[config.mk]
export PLATFORM = asap7
export DESIGN_NAME = bcsa_eru_seq
export DESIGN_NICKNAME = d
export VERILOG_FILES = /design/src/rtl/bcsa_eru_seq.sv
export SDC_FILE = /design/constraint.sdc
export NUM_CORES = 1
export LEC_CHECK = 0
export BUFFER_PORTS_ARGS = -buffer_cell BUFx2_ASAP7_75t_R
export CAP_MARGIN = 20
export CORE_ASPECT_RATIO = 2
export CORE_MARGIN = 1
export CORE_UTILIZATION = 35
export CORNER = BC
export CTS_BUF_LIST = BUFx2_ASAP7_75t_R BUFx4_ASAP7_75t_R BUFx8_ASAP7_75t_R
export DETAILED_ROUTE_END_ITERATION = 10
export GPL_TIMING_DRIVEN = 0
export PLACE_DENSITY_LB_ADDON = 0.15
export SLEW_MARGIN = 10
export SYNTH_ARGS = -nofsm -noshare
export SYNTH_HDL_FRONTEND = slang
export SYNTH_SLANG_ARGS = --single-unit
[constraint.sdc]
# times in ps, capacitances in fF
create_clock -name clk -period 350 [get_ports clk]
set_clock_uncertainty 5 [all_clocks]
set_input_delay 70 -clock clk [delete_from_list [all_inputs] [get_ports clk]]
set_output_delay 70 -clock clk [all_outputs]
set_load 2 [all_outputs]
[src/rtl/bcsa_eru_seq.sv]
// Handshaked block-carry-speculative adder with error-reduction unit and optional correction cycle.
// Optional feature: define BCSA_ERU_ERRCNT_EN to build the saturating error counter (err_cnt_o, cnt_clr_i).
module bcsa_eru_seq #(
  parameter int WIDTH = 32,
  parameter int BLK   = 8,
  parameter int CNT_W = 16
) (
  input  logic             clk,
  input  logic             rst,
  input  logic             in_valid_i,
  output logic             in_ready_o,
  input  logic [WIDTH-1:0] a_i,
  input  logic [WIDTH-1:0] b_i,
  input  logic             exact_mode_i,
  output logic             out_valid_o,
  input  logic             out_ready_i,
  output logic [WIDTH:0]   sum_o,
  output logic             err_o,
  input  logic             cnt_clr_i,
  output logic [CNT_W-1:0] err_cnt_o
);

  localparam int NBLK = WIDTH / BLK;

  typedef enum logic [1:0] {
    S_IDLE,
    S_EVAL,
    S_FIX,
    S_OUT
  } state_e;

  // Sum-of-products carry lookahead: every carry depends only on g, p and cin.
  function automatic logic [BLK:0] cla_add(input logic [BLK-1:0] x,
                                           input logic [BLK-1:0] y,
                                           input logic           cin);
    logic [BLK-1:0] gp;
    logic [BLK-1:0] pp;
    logic [BLK:0]   c;
    logic           term_p;
    gp     = x & y;
    pp     = x ^ y;
    c      = '0;
    c[0]   = cin;
    term_p = 1'b1;
    for (int i = 0; i < BLK; i++) begin
      c[i+1] = 1'b0;
      term_p = 1'b1;
      for (int k = i; k >= 0; k--) begin
        c[i+1] = c[i+1] | (gp[k] & term_p);
        term_p = term_p & pp[k];
      end
      c[i+1] = c[i+1] | (cin & term_p);
    end
    return {c[BLK], pp ^ c[BLK-1:0]};
  endfunction

  function automatic logic [WIDTH:0] bcsa_add(input logic [WIDTH-1:0] x,
                                              input logic [WIDTH-1:0] y);
    logic [WIDTH-1:0] p;
    logic [WIDTH-1:0] g;
    logic [WIDTH:0]   res;
    logic [BLK:0]     blk_r;
    logic [BLK:0]     prev_r;
    logic             cadd;
    logic             sel;
    logic             cj;
    logic             carry;
    p      = x ^ y;
    g      = x & y;
    res    = '0;
    blk_r  = cla_add(x[BLK-1:0], y[BLK-1:0], 1'b0);
    res[BLK-1:0] = blk_r[BLK-1:0];
    carry  = blk_r[BLK];
    prev_r = blk_r;
    for (int j = 1; j < NBLK; j++) begin
      // Local carry of the block below with cin = 0, not the rippled one.
      prev_r = cla_add(x[(j-1)*BLK +: BLK], y[(j-1)*BLK +: BLK], 1'b0);
      cadd   = prev_r[BLK];
      sel    = g[j*BLK-1] | (~x[j*BLK] & ~y[j*BLK]);
      cj     = sel ? g[j*BLK-1] : cadd;
      blk_r  = cla_add(x[j*BLK +: BLK], y[j*BLK +: BLK], cj);
      res[j*BLK +: BLK] = blk_r[BLK-1:0];
      res[j*BLK] = (p[j*BLK] ^ cj) | (~p[j*BLK] & ~g[j*BLK] & cadd);
      carry  = blk_r[BLK];
    end
    res[WIDTH] = carry;
    return res;
  endfunction

  state_e           state_q, state_d;
  logic [WIDTH-1:0] a_q, a_d;
  logic [WIDTH-1:0] b_q, b_d;
  logic             exact_q, exact_d;
  logic [WIDTH:0]   sum_q, sum_d;
  logic             err_q, err_d;
  logic             out_valid_q, out_valid_d;
  logic [WIDTH:0]   approx_w;
  logic [WIDTH:0]   exact_w;
  logic             spec_err_w;
  logic             cnt_inc_w;

  assign approx_w   = bcsa_add(a_q, b_q);
  assign exact_w    = {1'b0, a_q} + {1'b0, b_q};
  assign spec_err_w = (approx_w != exact_w);

  assign in_ready_o  = (state_q == S_IDLE) | ((state_q == S_OUT) & out_ready_i);
  assign out_valid_o = out_valid_q;
  assign sum_o       = sum_q;
  assign err_o       = err_q;

  always_comb begin
    // NOTE: every signal gets a default first so no path leaves it unassigned (no latches).
    state_d     = state_q;
    a_d         = a_q;
    b_d         = b_q;
    exact_d     = exact_q;
    sum_d       = sum_q;
    err_d       = err_q;
    out_valid_d = out_valid_q;
    cnt_inc_w   = 1'b0;
    unique case (state_q)
      S_IDLE: begin
        if (in_valid_i) begin
          a_d     = a_i;
          b_d     = b_i;
          exact_d = exact_mode_i;
          state_d = S_EVAL;
        end
      end
      S_EVAL: begin
        cnt_inc_w = spec_err_w;
        if (spec_err_w && exact_q) begin
          state_d = S_FIX;
        end else begin
          sum_d       = approx_w;
          err_d       = spec_err_w;
          out_valid_d = 1'b1;
          state_d     = S_OUT;
        end
      end
      S_FIX: begin
        sum_d       = exact_w;
        err_d       = 1'b1;
        out_valid_d = 1'b1;
        state_d     = S_OUT;
      end
      S_OUT: begin
        if (out_ready_i) begin
          out_valid_d = 1'b0;
          if (in_valid_i) begin
            a_d     = a_i;
            b_d     = b_i;
            exact_d = exact_mode_i;
            state_d = S_EVAL;
          end else begin
            state_d = S_IDLE;
          end
        end
      end
      default: state_d = S_IDLE;
    endcase
  end

  always_ff @(posedge clk or posedge rst) begin
    if (rst) begin
      state_q     <= S_IDLE;
      a_q         <= '0;
      b_q         <= '0;
      exact_q     <= 1'b0;
      sum_q       <= '0;
      err_q       <= 1'b0;
      out_valid_q <= 1'b0;
    end else begin
      // NOTE: non-blocking so all registers update from the same pre-edge values.
      state_q     <= state_d;
      a_q         <= a_d;
      b_q         <= b_d;
      exact_q     <= exact_d;
      sum_q       <= sum_d;
      err_q       <= err_d;
      out_valid_q <= out_valid_d;
    end
  end

`ifdef BCSA_ERU_ERRCNT_EN
  logic [CNT_W-1:0] err_cnt_q, err_cnt_d;

  // Clear beats a same-cycle increment; the count sticks at all-ones.
  always_comb begin
    err_cnt_d = err_cnt_q;
    if (cnt_clr_i) begin
      err_cnt_d = '0;
    end else if (cnt_inc_w && (err_cnt_q != {CNT_W{1'b1}})) begin
      err_cnt_d = err_cnt_q + CNT_W'(1);
    end
  end

  always_ff @(posedge clk or posedge rst) begin
    if (rst) begin
      err_cnt_q <= '0;
    end else begin
      err_cnt_q <= err_cnt_d;
    end
  end

  assign err_cnt_o = err_cnt_q;
`else
  logic unused_cnt_w;
  assign unused_cnt_w = cnt_clr_i | cnt_inc_w;
  assign err_cnt_o    = '0;
`endif

endmodule

Yosys cells after proc, flatten, opt, wreduce, memory -nomap -nowiden

Cells that the tools add are included.

Bitwise logic cells: 417
Multiplexer cells: 24
Eq/ne operators: 7
Reduce and logical (&&, ||, !) cells: 9
$add $sub $neg: 1

Operators by type and width:

| cell                 | count |
|---|---|
| $and A1 B1 Y1        | 247 |
| $or A1 B1 Y1         | 141 |
| $mux W32             | 4 |
| $pmux W32 S2         | 2 |
| $pmux W33 S2         | 1 |
| $xor A8 B8 Y8        | 8 |
| $add A32 B32 Y33     | 1 |
| $mux W33             | 1 |
| $ne A33 B33 Y1       | 1 |
| $and A8 B8 Y8        | 4 |
| $and A25 B25 Y25     | 1 |
| $xor A25 B25 Y25     | 1 |
| $not A1 Y1           | 12 |
| $mux W1              | 10 |
| $pmux W2 S4          | 1 |
| $ne A2 B2 Y1 const B | 3 |
| $reduce_and A2 Y1    | 3 |
| $eq A2 B2 Y1 const B | 2 |
| $mux W2              | 2 |
| $pmux W1 S2          | 2 |
| $reduce_bool A2 Y1   | 2 |
| $pmux W1 S3          | 1 |
| $reduce_and A3 Y1    | 1 |
| $reduce_bool A3 Y1   | 1 |
| 4 further kinds      | 6 |

Output and inout port bits: 52
Input port bits: 70
Register bits: 102
Logic and storage cells: 465

Logic depth before layout (Yosys ltp)

Word-level depth: 17
Mapped depth: 17
Gate-level depth less buffers: 17

Worst setup path before layout

OpenSTA, ideal clock, no wires.

Path kind: register to register
Start point: register a_q[0]
End point: register sum_q[29] (netlist: sum_o[29])
Setup slack: -28.7 ps
Cell stages (with the launch flop): 18
Path buffers: 0
Setup time: 14.7 ps
Data arrival time: 359.1 ps
Cell sequence: DFFASRHQNx1 > NOR2x1 > FAx1 > MAJx2 > AO21x1 > OR3x1 > AND2x2 > INVx1 > FAx1 > MAJx2 > MAJx2 > OR2x2 > AO21x1 > AO31x2 > AO21x1 > AO22x1 > XNOR2x2 > OA21x2

Word-level cells in the longest chain between the ends: 11
Elaborated cells between the ends (all ways): 42
Classes of those cells: add/sub (1); eq/ne (2); mux (2); bitwise (35); reduce/logical (2)

RTL lines:

| element                                                   | line | RTL |
|---|---|---|
| start: declaration                                        | 91   | `logic [WIDTH-1:0] a_q, a_d;` |
| start signal: assignment                                  | 167  | `a_q <= '0;` |
| start signal: assignment                                  | 176  | `a_q <= a_d;` |
| branches (longest 11 deep; another with $add A32 B32 Y33) | --   |  |
| end signal: assignment                                    | 179  | `sum_q <= sum_d;` |
| end: declaration                                          | 94   | `logic [WIDTH:0] sum_q, sum_d;` |

Parallel ways; which one is timed is not known.
A chain may end at the register's enable or synchronous reset.

Worst setup path after layout

Same ends and word-level chain as after synthesis.

==> impl_metrics.json <==
{
  "status": "complete, but fails checks",
  "violations": "negative setup slack",
  "h-tree-depth": 3,
  "wl_m2_um": 817,
  "irDropWorstVdd_mv": 5.64,
  "finalNetCount": 1052,
  "fin_util_pct": 42.9,
  "end_kind": "flop",
  "ys_async_sr_fraction_pct": 100,
  "cts_tree": "built",
  "wl_per_cell_um": 2.03,
  "power.leakage_nw": 71.9,
  "root_buffer": "BUFx8",
  "grt.overflow.total": 0,
  "insertedDiodeCount": 0,
  "max_cap_violations": 0,
  "dp_hpwl_mm": 1.94,
  "synth_area_leaders": "DFFASRHQNx1, OA21x2, NAND2x1, XOR2x2, XNOR2x2",
  "rows": 89,
  "areaGrowthSynthToFinish_pct": 20.9,
  "seq_area_frac_synth_pct": 37.6,
  "fp.dieH_um": 26.2,
  "drtPass1Iterations": 3,
  "cp.required_ps": 375,
  "tightest_slew_ps": 86.1,
  "drc": 0,
  "worstPathArrival_ps": 413,
  "startpoint_type": "flop",
  "layout_setup_ws_ps": -37.6,
  "drv_slew": 0,
  "postRouteAntennaNets": 0,
  "crit_fanout": 2,
  "clk_path_buf_depth": 2,
  "synthCells": 738,
  "die_w_um": 14.1,
  "synth_ff_type": "DFFASRHQNx1",
  "ys.warnings.count": 1,
  "hold_path_class": "input port to asynchronous set/reset pin",
  "fin_crit_ps": 388,
  "worstSetupPathType": "flop to flop",
  "grt_pass1_vias": 6816,
  "gp_congestion": 0.549,
  "port_buffers": 103,
  "vias_per_cell": 6.07,
  "vias": 7060,
  "synth_seq_cells": 102,
  "r2r_cells": 17,
  "synth_top_area_cell": "DFFASRHQNx1",
  "route.m4.wl_um": 119,
  "initial_core_util_pct": 35.5,
  "hold_viol": 0,
  "hold_ws_ps": 31.6,
  "relSlewSlack_pct": 73.1,
  "numClockSinks": 102,
  "wl_m3_mm": 1.35,
  "core_region_area_um2": 289,
  "wl_mm": 2.37,
  "period_share_pct": 111,
  "yosysMostFrequentCell": "OA21x2",
  "die_area_um2": 370,
  "gr-usage-all-layers_pct": 7.96,
  "fmaxAchievable_mhz": 2580,
  "setup_violations": 4,
  "drt_first_iter_violations": 94,
  "syn_avg_cell_area_um2": 0.139,
  "grt_pass1_wl_mm": 3.63,
  "synth_top_cells_by_count": "OA21x2, NAND2x1, DFFASRHQNx1, INVx1, BUFx2",
  "rsz0062_at_grt": "true",
  "synth_area_um2": 103,
  "num_io_pins": 122,
  "grt_start_max_net_pins": 41,
  "ys_types": 38,
  "drive_above_1_share_pct": 50.1,
  "synth_top_area_share_pct": 37.6,
  "clock_latency_ps": 45,
  "p_per_area_nw_per_um2": 35100,
  "cts_inserted_buffers": 9,
  "clkTransAtPathRegs_ps": 18
}
layout by cell type, fill, tap and decap left out, drive strengths merged, types with 5 or more instances in the layout:
| cell type | synthesis | layout |
|---|---|---|
| OA211 | 11 | 11 |
| NAND2 | 110 | 110 |
| AOI21 | 5 | 5 |
| AO221 | 5 | 5 |
| OA22 | 7 | 7 |
| AO21 | 32 | 32 |
| INV | 56 | 63 |
| TIEHI | 1 | 102 |
| DFFASRHQN | 102 | 102 |
| MAJ | 29 | 29 |
| OA21 | 122 | 122 |
| BUF | 50 | 174 |
| TIELO | 1 | 16 |
| OAI21 | 8 | 8 |
| NOR2 | 7 | 7 |
| AND2 | 33 | 33 |
| XNOR2 | 31 | 31 |
| OR3 | 16 | 16 |
| XOR2 | 39 | 39 |
| OR2 | 34 | 34 |
| AND3 | 15 | 15 |
cells by family after synthesis:
group / Yosys count / share of synthesized area [%]
simple gates: 223 / 19.1
compound gates: 204 / 21.6
buf+inv: 106 / 6.51
flops: 102 / 37.6
xor+xnor: 70 / 11.0
fa+ha+maj: 31 / 4.10
other cells: 2 / 0.0851
report_power, final:
part	total (mW)	switching (mW)	internal [mW]
sequential	1.06	0.258	0.799
combinational	3.01	1.29	1.73
clock	0.293	0.164	0.128
total	4.36	1.71	2.66
critical path, stage by stage, from the launching register on:
cell and delay, ps:
DFFASRHQNx1 50, NOR2x1 14, FAx1 20, MAJx2 25
AO21x1 18, OR3x1 23, AND2x2 18, INVx2 7
FAx1 19, MAJx2 26, MAJx2 21, OR2x2 18
AO21x1 16, AO31x2 17, AO21x1 16, AO22x2 21
XNOR2x2 21, OA21x2 14
what timing repair did:
action                                  4_1_cts  5_1_grt
resized for setup                             1        0
endpoints found under the setup margin       25        4
hold buffers                                  0        0
setup buffers                                 8        2
pin swaps                                     3        3
registers in the layout (all words and copies together) (netlist names):
register     flops
exact_q          1
a_q             32
state_q          2
out_valid_o      1
err_o            1
b_q             32
sum_o           33
worst paths after layout:
| path | start | to | slack (ps) |
|---|---|---|---|
| min in group clk | b_i[0] | b_q[0] | 32 |
| max in group asynchronous | rst | b_q[19] | 240 |
| hold reg to reg | out_valid_o | out_valid_o | 43 |
| setup / recovery | a_q[0] | sum_o[29] | -38 |
| setup reg to reg | a_q[0] | sum_o[29] | -38 |
| hold / removal | rst | sum_o[0] | 32 |
routing by layer:
layer	part of all wire (%)	GRT usage [%]	vias up
M3	57	18.5	237
M4	5.0	1.83	61
M6	0	0	0
M5	3.4	2.64	0
M7	0	0	-
M1	-	-	2792
M2	35	15.2	3970
per-stage QoR:
| step | setup TNS, ps | std cells | setup WS, ps | area, um2 | total power, mW |
|---|---|---|---|---|---|
| 3_3_place_gp | -185 | 1135 | -55.5 | 121 | 4.05 |
| 4_1_cts | -108 | 1161 | -37.4 | 124 | 4.38 |
| 3_5_place_dp | -196 | 1137 | -56.2 | 121 | 4.06 |
| 2_1_floorplan | -69.0 | 854 | -26.1 | 108 | 3.67 |
| 5_1_grt | -140 | 1163 | -45.8 | 124 | 4.54 |
| 6_report | -107 | 1163 | -37.6 | 124 | 4.36 |
area by class of cell:
type | count | area [um2]
Fill cell | 1617 | 165
Clock inverter | 7 | 0.569
Tap cell | 178 | 5.19
Sequential cell | 102 | 38.7
Tie cell | 118 | 5.16
Clock buffer | 9 | 1.57
Inverter | 56 | 2.49
Timing Repair Buffer | 115 | 9.03
Multi-Input combinational cell | 528 | 57.4
Buffer | 50 | 4.24
No activity file was read; power rests on OpenSTA's default activity.
